**config.mk**
```make
export PLATFORM = ihp-sg13g2
export DESIGN_NAME = regfile_wb_arbiter
export DESIGN_NICKNAME = d
export VERILOG_FILES = /design/src/rtl/regfile_wb_arbiter_pkg.sv /design/src/rtl/regfile_wb_arbiter_rr_arbiter.sv /design/src/rtl/regfile_wb_arbiter.sv
export SDC_FILE = /design/constraint.sdc
export NUM_CORES = 1
export LEC_CHECK = 0
export BUFFER_PORTS_ARGS = -buffer_cell sg13g2_buf_4
export CAP_MARGIN = 0
export CORE_ASPECT_RATIO = 0.8
export CORE_MARGIN = 24
export CORE_UTILIZATION = 40
export DETAILED_ROUTE_END_ITERATION = 7
export MAX_ROUTING_LAYER = Metal4
export PLACE_DENSITY = 0.78
export SKIP_LAST_GASP = 1
export SLEW_MARGIN = 40
export SYNTH_ARGS = -nofsm -noshare
export SYNTH_HDL_FRONTEND = slang
export SYNTH_HIERARCHICAL = 1
export SYNTH_SLANG_ARGS = --single-unit
```
**constraint.sdc**
```tcl
create_clock -name clk -period 1.4 [get_ports clk]
set_input_delay 0 -clock clk [delete_from_list [all_inputs] [get_ports clk]]
set_output_delay 0 -clock clk [all_outputs]
set_load 0.01 [all_outputs]
```
**src/rtl/regfile_wb_arbiter_pkg.sv**
```systemverilog
// Shared types and constants for the register-file write-back arbiter.
// Latency: none (declarations only).
// Backpressure: none (declarations only).
package regfile_wb_arbiter_pkg;

  localparam int REG_ADDR_W = 5;
  localparam int XLEN       = 32;
  localparam int NUM_REGS   = 32;

  typedef logic [REG_ADDR_W-1:0] reg_addr_t;
  typedef logic [XLEN-1:0]       xlen_t;

  // r0 is the hard-wired zero register when ZERO_HARD is set
  localparam reg_addr_t ZERO_REG = '0;

  // One write-back request as seen by the register-file port
  typedef struct packed {
    reg_addr_t waddr;
    xlen_t     wdata;
    logic      upper;
  } wb_req_t;

  // One-hot decode of a register address, used for the hazard mask
  function automatic logic [NUM_REGS-1:0] addr_onehot(input reg_addr_t a);
    logic [NUM_REGS-1:0] m;
    m    = '0;
    m[a] = 1'b1;
    return m;
  endfunction

endpackage

```
**src/rtl/regfile_wb_arbiter_rr_arbiter.sv**
```systemverilog
// Round-robin arbiter: one-hot grant to the first request after the last grant.
// Latency: purely combinational, grant in the same cycle as the request.
// Backpressure: none; the pointer is held by the parent and only moves on a transfer.
module rr_arbiter #(
  parameter int N     = 3,
  parameter int IDX_W = $clog2(N)
) (
  input  logic [N-1:0]     req_i,
  input  logic [IDX_W-1:0] last_i,
  output logic [N-1:0]     gnt_o,
  output logic [IDX_W-1:0] idx_o,
  output logic             any_o
);

  int   cand;
  logic found;

  // Scan from last_i+1 with wrap-around; the first asserted request wins
  always_comb begin
    gnt_o = '0;
    idx_o = last_i;
    found = 1'b0;
    cand  = 0;
    for (int off = 1; off <= N; off++) begin
      cand = (int'(last_i) + off) % N;
      if (!found && req_i[cand]) begin
        found       = 1'b1;
        gnt_o[cand] = 1'b1;
        idx_o       = IDX_W'(cand);
      end
    end
    any_o = found;
  end

endmodule

```
**src/rtl/regfile_wb_arbiter.sv**
```systemverilog
// Shares the register-file write port among NUM_REQ requesters, round-robin.
// Latency: 1 cycle from accepted request to rf_* outputs.
// Backpressure: none downstream; one valid requester is always accepted per cycle.
module regfile_wb_arbiter
  import regfile_wb_arbiter_pkg::*;
#(
  parameter int NUM_REQ   = 3,
  parameter bit ZERO_HARD = 1'b1
) (
  input  logic                          clk,
  input  logic                          rst,
  input  logic [NUM_REQ-1:0]            req_valid,
  output logic [NUM_REQ-1:0]            req_ready,
  input  logic [REG_ADDR_W*NUM_REQ-1:0] req_waddr,
  input  logic [XLEN*NUM_REQ-1:0]       req_wdata,
  input  logic [NUM_REQ-1:0]            req_upper,
  output logic [REG_ADDR_W-1:0]         rf_waddr,
  output logic [XLEN-1:0]               rf_wdata,
  output logic                          rf_wren,
  output logic                          rf_upper,
  output logic [NUM_REGS-1:0]           pend_mask,
  output logic [$clog2(NUM_REQ)-1:0]    last_grant
);

  localparam int IDX_W = $clog2(NUM_REQ);

  logic [NUM_REQ-1:0] gnt;
  logic [IDX_W-1:0]   gnt_idx;
  logic               any_vld;
  logic               xfer;
  wb_req_t            sel;

  wb_req_t          stage_d, stage_q;
  logic             wren_d, wren_q;
  logic [IDX_W-1:0] last_d, last_q;

  rr_arbiter #(
    .N     (NUM_REQ),
    .IDX_W (IDX_W)
  ) u_arb (
    .req_i  (req_valid),
    .last_i (last_q),
    .gnt_o  (gnt),
    .idx_o  (gnt_idx),
    .any_o  (any_vld)
  );

  // No requester is accepted while reset is held
  assign req_ready = rst ? '0 : gnt;
  assign xfer      = any_vld & ~rst;

  // Pick the granted requester's address, data and upper flag
  always_comb begin
    sel       = '0;
    sel.waddr = req_waddr[int'(gnt_idx)*REG_ADDR_W +: REG_ADDR_W];
    sel.wdata = req_wdata[int'(gnt_idx)*XLEN +: XLEN];
    sel.upper = req_upper[gnt_idx];
  end

  // Load the output stage on a transfer; r0 writes are swallowed when hard-wired
  always_comb begin
    stage_d = stage_q;
    wren_d  = 1'b0;
    last_d  = last_q;
    if (xfer) begin
      stage_d = sel;
      wren_d  = !(ZERO_HARD && (sel.waddr == ZERO_REG));
      last_d  = gnt_idx;
    end
  end

  // Output register and grant pointer; reset drops any in-flight write
  always_ff @(posedge clk or posedge rst) begin
    if (rst) begin
      stage_q <= '0;
      wren_q  <= 1'b0;
      last_q  <= IDX_W'(NUM_REQ - 1);
    end else begin
      stage_q <= stage_d;
      wren_q  <= wren_d;
      last_q  <= last_d;
    end
  end

  assign rf_waddr   = stage_q.waddr;
  assign rf_wdata   = stage_q.wdata;
  assign rf_upper   = stage_q.upper;
  assign rf_wren    = wren_q;
  assign last_grant = last_q;

  // Hazard mask follows the write actually issued this cycle
  assign pend_mask = wren_q ? addr_onehot(stage_q.waddr) : '0;

endmodule

```
==> results.cfg, run 1 <==
[outcome]
status = finished clean

[timing]
hold_slack_ps = 11.7
max_freq_ghz = 0.740
fin_worst_skew_ps = 3.34
tightest_slew_ps = 324
slew_viol_final = 0
final.period_utilization_pct = 96.6
rsz0062_at_grt = true
worst_slew_margin_rel_pct = 87.1
period_needed_ps = 1350
setup_slack_ps = 48.2
finalSetupViolations = 0
setup-tns-final_ps = 0
drv_fanout = 0
hold_viol = 0

[pwr]
leakagePower_nw = 283
p_sw_share_pct = 26.7
powerDensity_mw_per_mm2 = 528
total_power_mw = 4.36
power_switching_mw = 1.16
p_clk_share_pct = 11.7
combPwrFrac_pct = 39.9
max-vdd-ir-drop_v = 0.00583
seqPwrFrac_pct = 48.4
p_int_mw = 3.20

[final_layout]
final_common_cell = buf_4
final_util_pct = 72.3
final_cell_mix = buf_4 (205), nand2_1 (47), o21ai_1 (43)
nets = 677
nFillCells = 525
layoutNonFillerInstCount = 563
diodes = 0
syn_to_final_growth_pct = 75.4
layout-drive-gt1-share_pct = 41.4
final_area_sq_mm = 0.00827

[route]
first_pass_iters = 4
routed-wl-metal3_um = 8490
wl_per_cell_um = 30.4
first_iter_violations = 185
vias_per_cell = 5.53
ant_nets = 0
drt-metal2-wl_um = 8390
route.detailed.drc = 0
route.metal4.wl_um = 220
wirelength_um = 17100
num_vias = 3115

[place]
io_buffers = 194
post-place-ws_ps = -82.4
dp_hpwl_um = 14500
dp_cells = 523
place_area_sq_mm = 0.00766
place.gp.congestion = 0.778

[cts]
cts_max_path_buffers = 2
cts_max_level = 3
path_clk_slew_ps = 40
cts_tree = done
ctsRootBufferMaster = buf_4
clock_sinks = 41
cts_made_buffers = 9
worstSkewPairLatency_ps = 220

[floorplanning]
fp.dieH_um = 145
ios = 195
core-area_sq_mm = 0.0114
die_area_sq_mm = 0.0246
start_util_pct = 41.2
num_rows = 25
tap_cells = 0
die_w_um = 169

[synth]
netlist_area_sq_mm = 0.00471
syn_nets = 420
ys_types = 23
yosys_warnings = 4
ys_ff_latch = 41
syn_avg_cell_area_sq_um = 15.7
ys_seq_area_share_pct = 42.6
netlist_instances = 301

[setup_path]
worstSetupPathType = reg -> reg
cp_slowest_cell = dfrbpq_2
cpLargestDelayFamily = buffers and inverters
critPathRequiredTime_ps = 1500
crit_chain = inv_4 -> nor2_2 -> a21oi_2 -> o21ai_1 -> buf_2 -> buf_8 -> buf_2 -> mux2_1 -> a22oi_1 -> o21ai_1
critPathMaxStageDelay_ps = 210
worstSetupEndpointType = flop
path_max_fanout = 7
critPathArrivalTime_ps = 1450
start_kind = flop
cp_num_buf_inv = 4

[grt]
overflow = 0
grt_pass1_wl_um = 24300
grt_pass1_vias = 3210
grt_max_degree = 9
antenna_found_initial = 0
grt_usage_pct = 12.3

[worst_hold_path]
hp-class = in -> reg

[flow_run]
cap_violations = 0
tightest hold or removal path, cell delays in order:
cell,delay (ps)
buf_4,60
a22oi_1,80
o21ai_1,60
per-layer routing:
metal | global-route usage (%) | vias to the layer above | share of wire [%]
Metal1 | - | 1615 | -
Metal2 | 20.4 | 1449 | 49
Metal3 | 15.7 | 51 | 50
Metal4 | 0 | 0 | 1.3
Metal5 | - | - | 0
layout make-up:
class	count	area (sq um)	share of cell area [%]
Clock buffer	9	131	1.58
Clock inverter	7	38.1	0.461
Inverter	6	39.9	0.483
Multi-Input combinational cell	231	2410	29.2
Sequential cell	41	2010	24.3
Timing Repair Buffer	269	3640	44.0
registers in the layout (all words and copies together), names as in the netlist:
register    flops
rf_waddr        5
rf_upper        1
rf_wdata       32
last_grant      2
rf_wren         1
what timing repair did:
item                                    CTS  global route
endpoints found under the setup margin   33            36
hold endpoints to repair                 15             0
resized for setup                         6            21
cloned                                    0             0
hold buffers                             15             0
pin swaps                                 1            21
setup buffers                             2             7
synth_stat cells:
| cell | instances | area share, % |
|---|---|---|
| a21o_1 | 1 | 0.27 |
| a21oi_1 | 5 | 0.96 |
| a22oi_1 | 39 | 9.0 |
| and3_1 | 2 | 0.54 |
| and4_1 | 1 | 0.31 |
| buf_1 | 10 | 1.5 |
| buf_16 | 1 | 0.96 |
| buf_2 | 5 | 0.96 |
| buf_4 | 5 | 1.5 |
| buf_8 | 2 | 1.0 |
| dfrbpq_1 | 41 | 43 |
| inv_1 | 6 | 0.69 |
| mux2_1 | 38 | 15 |
| nand2_1 | 48 | 7.4 |
| nand2_2 | 1 | 0.23 |
| nand2b_1 | 5 | 0.96 |
| nand3_1 | 2 | 0.39 |
| nand3b_1 | 2 | 0.54 |
| nor2_1 | 35 | 5.4 |
| nor2b_1 | 7 | 1.3 |
| nor2b_2 | 1 | 0.27 |
| o21ai_1 | 43 | 8.3 |
| or2_1 | 1 | 0.19 |
power by group through the flow:
stage | Combinational [mW] | Clock [mW] | Sequential (mW)
floorplan | 0.743 | 0 | 2.16
global placement | 1.57 | 0 | 2.12
detailed placement | 1.61 | 0 | 2.12
finish | 1.74 | 0.512 | 2.11
CTS | 1.66 | 0.530 | 2.11
global route | 1.88 | 0.569 | 2.14
cell families (layout without fill, tap and decap cells):
kind of cell	Yosys count	in the layout	share of synthesized area, %
multiplexers	38	38	14.6
AND/OR/NAND/NOR	105	105	17.6
AO/OA/AOI/OAI	88	88	18.5
buffers and inverters	29	291	6.70
flip-flops	41	41	42.6
path summary, 6_finish.rpt:
path / slack [ps] / cells past startpoint / to / start
worst min register to register: 290 / 2 / rf_wdata[7] / rf_wdata[7]
max in group asynchronous: 760 / 4 / rf_wdata[26] / rst
worst max register to register: 50 / 10 / rf_wdata[22] / last_grant[1]
min in group asynchronous: 130 / 2 / rf_wdata[0] / rst
worst max-delay path: 50 / 10 / rf_wdata[22] / last_grant[1]
worst min-delay path: 10 / 3 / rf_wdata[28] / req_wdata[60]
Power figures use the tool's default switching activity.
==> run 2: changes to the inputs <==
CORE_UTILIZATION = 30   (was 40)
PLACE_DENSITY = default   (was 0.78)
==> run 2 against run 1 <==
First-iteration DRC count is 39% lower. Utilization is 20 points lower. Global-route usage is 2.6 points lower. Clock power is 59% higher. Critical path type unchanged. Via count is 6.5% lower. Die area is 23% higher. Worst hold slack better by 25 ps.
==> results.cfg, run 2 (synthesis gave the netlist of run 1 again) <==
[route]
first_iter_violations = 113
routed-wl-metal3_um = 7470
first_pass_iters = 4
wl_per_cell_um = 30.2
wirelength_um = 16200
num_vias = 2914
vias_per_cell = 5.45
route.metal4.wl_um = 94
ant_nets = 0
drt-metal2-wl_um = 8610
route.detailed.drc = 0

[worst_hold_path]
hp-class = in -> reg
hold_path_startpoint = req_wdata[61]

[flow_run]
cap_violations = 0

[floorplanning]
start_util_pct = 30.8
die_area_sq_mm = 0.0301
core-area_sq_mm = 0.0153
num_rows = 29
die_w_um = 188
fp.dieH_um = 160
tap_cells = 0
ios = 195

[final_layout]
nets = 649
diodes = 0
final_cell_mix = buf_4 (197), nand2_1 (47), o21ai_1 (43)
final_area_sq_mm = 0.00802
largest_reg_flops = 32
final_common_cell = buf_4
syn_to_final_growth_pct = 70.1
layout-drive-gt1-share_pct = 43.2
nFillCells = 906

[setup_path]
cp-endpoint = rf_wren
cp_num_buf_inv = 3
cp_slowest_cell = dfrbpq_2
cp-startpoint = last_grant[1]
worstSetupEndpointType = flop
r2r_end = rf_wren
worstSetupPathType = reg -> reg
path_max_fanout = 6
r2r_cells = 10
r2r_slack_ps = 110
crit_chain = inv_2 -> buf_2 -> nand2_2 -> a21oi_1 -> a21oi_2 -> nor2b_2 -> buf_2 -> a22oi_1 -> and4_1 -> a21oi_1
critPathRequiredTime_ps = 1450
critPathArrivalTime_ps = 1330
start_kind = flop
reg2reg_from = last_grant[1]
critPathMaxStageDelay_ps = 190
cp.depth = 10
cpLargestDelayFamily = simple AND/OR/NAND/NOR gates

[cts]
cts_made_buffers = 9
worstSkewPairLatency_ps = 170
ctsRootBufferMaster = buf_8
cts_tree = done
hold_buffers = 0
path_clk_slew_ps = 30
clock_sinks = 41
cts_max_level = 3
cts_max_path_buffers = 2

[pwr]
max-vdd-ir-drop_v = 0.00702
leakagePower_nw = 523
powerDensity_mw_per_mm2 = 573

[grt]
antenna_found_initial = 0
grt.busiest_layer = Metal2
metal2_usage_pct = 16.9
use_metal3_pct = 11.7
grt_usage_pct = 9.74
grt_pass1_vias = 3237
grt_max_degree = 9
overflow = 0
grt_pass1_wl_um = 23700
grtUsagemetal4_pct = 0

[place]
dp_hpwl_um = 14100
io_buffers = 194
place_area_sq_mm = 0.00768
place.gp.congestion = 0.769

[timing]
finalSetupViolations = 0
drv_fanout = 0
max_freq_ghz = 0.777
setup-tns-final_ps = 0
rsz0062_at_grt = false
final.period_utilization_pct = 91.9
worst_slew_margin_rel_pct = 86.2
tightest_slew_ps = 346
hold_viol = 0
slew_viol_final = 0
period_needed_ps = 1290
fin_worst_skew_ps = 3.18

[outcome]
status = finished clean
==> run 2: changes by cell type in the layout (fill, tap and decap cells not counted) <==
cell           change
buf_8             +12
buf_1             -11
inv_4              -1
buf_2              -5
buf_4              -8
buf_16             -1
inv_2              +1
dlygate4sd3_1     -15
==> run 2: area by class of cell <==
| class | instances | area, sq um | area share, % |
|---|---|---|---|
| Timing Repair Buffer | 241 | 3310 | 41.3 |
| Inverter | 6 | 36.3 | 0.453 |
| Clock inverter | 7 | 38.1 | 0.475 |
| Multi-Input combinational cell | 231 | 2410 | 30.1 |
| Clock buffer | 9 | 212 | 2.65 |
| Sequential cell | 41 | 2010 | 25.1 |
==> run 2: worst register-to-register path, delay by kind of cell (launching register included) <==
kind	cells	stage delay (ps)
and+or+nand+nor	3	360
buffers and inverters	3	270
DFF	1	190
AOI/OAI and AO/OA	4	350
==> run 2: how the worst min path moves through the flow <==
stage / end / slack, ps / cells after the start
final: rf_wdata[29] / 40 / 3
after global routing: rf_wdata[24] / 30 / 3
after CTS: rf_wdata[29] / 30 / 3
after detailed placement: req_ready[2] / 180 / 3
after global placement: req_ready[2] / 180 / 3
after floorplan: req_ready[0] / 40 / 1
==> run 2: layer usage <==
metal	up-vias	share of wire (%)
Metal2	1335	53
Metal1	1557	-
Metal4	0	0.58
Metal5	-	0
Metal3	22	46
==> run 2: timing repair <==
action,4_1_cts,5_1_grt
gates resized for setup,0,13
endpoints found under the setup margin,0,31
hold endpoints to repair,0,0
setup buffers,0,5
==> run 2: report_power, final <==
| part | internal (mW) | switching (mW) | total, mW |
|---|---|---|---|
| clock network | 0.487 | 0.325 | 0.812 |
| logic | 0.937 | 0.727 | 1.66 |
| registers | 1.98 | 0.130 | 2.11 |
| total | 3.41 | 1.18 | 4.59 |
==> run 2: through the flow <==
step                      hold slack (ps)  util (%)  instances  total power [mW]  setup WS (ps)
after global placement                179      50.1        514              3.74           72.6
after detailed placement              182      50.1        514              3.77           33.5
after global routing                 27.6      52.4        535              4.84           19.2
after floorplan                      35.3         -        301              2.90          0.328
final                                36.4      52.4        535              4.59            113
after CTS                            25.5      51.8        530              4.59           16.1
==> run 3: changes to the inputs <==
CELL_PAD_IN_SITES_DETAIL_PLACEMENT = 1   (was default)
CELL_PAD_IN_SITES_GLOBAL_PLACEMENT = 2   (was default)
CORE_UTILIZATION = 23   (was 30)
PLACE_DENSITY_LB_ADDON = 0.1   (was default)
==> run 3 against run 2 <==
First-iteration DRC count fell by 34%. Global-route usage shrank 0.80 points. Die area increased by 22%. Fmax down 4.0%. Final cell count grew 0.19%. Critical path type unchanged. Via count down 0.82%. Sequential power about the same. Register-to-register slack got worse by 50 ps. Critical endpoint unchanged.
==> results.cfg, run 3 (synthesis gave the netlist of run 1 again) <==
[floorplanning]
core-area_sq_mm = 0.0199
die_area_sq_mm = 0.0366
start_util_pct = 23.6
tap_cells = 0
fp.dieH_um = 176
num_rows = 33
ios = 195
die_w_um = 208

[setup_path]
critPathArrivalTime_ps = 1390
cp_num_buf_inv = 2
start_kind = flop
critPathRequiredTime_ps = 1450
crit_top_cell = a21oi_1
cpLargestDelayFamily = compound AO/OA/AOI/OAI gates
crit_chain = inv_4 -> nand2_2 -> a21oi_1 -> o21ai_1 -> buf_4 -> mux2_1 -> a22oi_1 -> and4_1 -> a21oi_1
critPathMaxStageDelay_ps = 200
cp_slowest_cell = dfrbpq_2
worstSetupEndpointType = flop
path_max_fanout = 7
worstSetupPathType = reg -> reg

[flow_run]
cap_violations = 0

[cts]
cts_max_level = 3
ctsRootBufferMaster = buf_8
path_clk_slew_ps = 30
cts_max_path_buffers = 2
hold_buffers = 0
worstSkewPairLatency_ps = 170
cts_made_buffers = 9
cts_tree = done
clock_sinks = 41

[final_layout]
nFillCells = 1433
layoutNonFillerInstCount = 536
diodes = 0
final_cell_mix = buf_4 (197), nand2_1 (47), o21ai_1 (43)
final_common_cell = buf_4
syn_to_final_growth_pct = 68.4
final_util_pct = 39.8
multi_input_area_sq_mm = 0.00240
largest_reg_flops = 32
nets = 650
layout-drive-gt1-share_pct = 42.4
regArea_sq_mm = 0.00201

[timing]
max_freq_ghz = 0.746
drv_fanout = 0
finalSetupViolations = 0
final.period_utilization_pct = 95.8
rsz0062_at_grt = true
tightest_slew_ps = 400
slew_viol_final = 0
hold_viol = 0
fin_worst_skew_ps = 1.09
worst_slew_margin_rel_pct = 84.1
period_needed_ps = 1340

[route]
route.detailed.drc = 0
wl_per_cell_um = 33.1
vias_per_cell = 5.39
first_iter_violations = 75
first_pass_iters = 4
num_vias = 2890
ant_nets = 0
wirelength_um = 17800

[grt]
grt_pass1_wl_um = 25800
grt_max_degree = 9
grt_usage_pct = 8.94
antenna_found_initial = 0
overflow = 0
grt_pass1_vias = 3416

[place]
dp_cells = 512
dp_hpwl_um = 15400
io_buffers = 194
place.gp.congestion = 0.715

[worst_hold_path]
hp-class = in -> reg

[pwr]
powerDensity_mw_per_mm2 = 574
max-vdd-ir-drop_v = 0.00501
leakagePower_nw = 772

[outcome]
status = finished clean
run 3: repair_timing:
item | CTS | global route
setup buffers | 0 | 8
endpoints found under the setup margin | 0 | 25
gates resized for setup | 0 | 9
run 3: power by group:
group | switching [mW] | internal [mW] | total [mW]
registers | 0.132 | 1.98 | 2.12
clock network | 0.333 | 0.487 | 0.821
logic | 0.733 | 0.888 | 1.62
total | 1.20 | 3.36 | 4.56
run 3: metrics by stage:
| stage | power (mW) | setup WS (ps) | instance area, sq um | hold WS, ps | setup TNS (ps) |
|---|---|---|---|---|---|
| detailed placement | 3.76 | 9.50 | 7600 | 185 | 0 |
| finish | 4.56 | 59.2 | 7940 | 45.4 | 0 |
| floorplan | 2.90 | 0.328 | 4720 | 35.3 | 0 |
| CTS | 4.60 | 5.53 | 7850 | 29.1 | 0 |
| global route | 4.83 | -27.2 | 7940 | 28.2 | -47.8 |
| global placement | 3.74 | 10.2 | 7600 | 184 | 0 |
run 3: final cells by class:
class | count | share of cell area, %
Multi-Input combinational cell | 231 | 30.2
Sequential cell | 41 | 25.3
Timing Repair Buffer | 242 | 40.8
Clock inverter | 7 | 0.480
Inverter | 6 | 0.480
Clock buffer | 9 | 2.67
run 3: metal layers:
layer / wire length (um) / part of all wire, % / vias up / global-route usage, %
Metal5: 0 / 0 / - / -
Metal1: - / - / 1563 / -
Metal4: 34 / 0.19 / 0 / 0
Metal2: 9510 / 54 / 1317 / 15.5
Metal3: 8220 / 46 / 10 / 10.8
run 3: path summary, 6_finish.rpt:
kind                               start             to  slack [ps]  cells past startpoint
setup / recovery           last_grant[1]        rf_wren          60                      9
hold / removal             req_wdata[42]   rf_wdata[10]          50                      3
setup reg to reg           last_grant[1]        rf_wren          60                      9
hold reg to reg              rf_wdata[5]    rf_wdata[5]         280                      2
max in group asynchronous            rst    rf_wdata[5]         580                      5
min in group asynchronous            rst  last_grant[1]         290                      3
run 3: tightest hold or removal path: stages:
cell and delay, ps:
buf_4 60, a22oi_1 70, o21ai_1 60
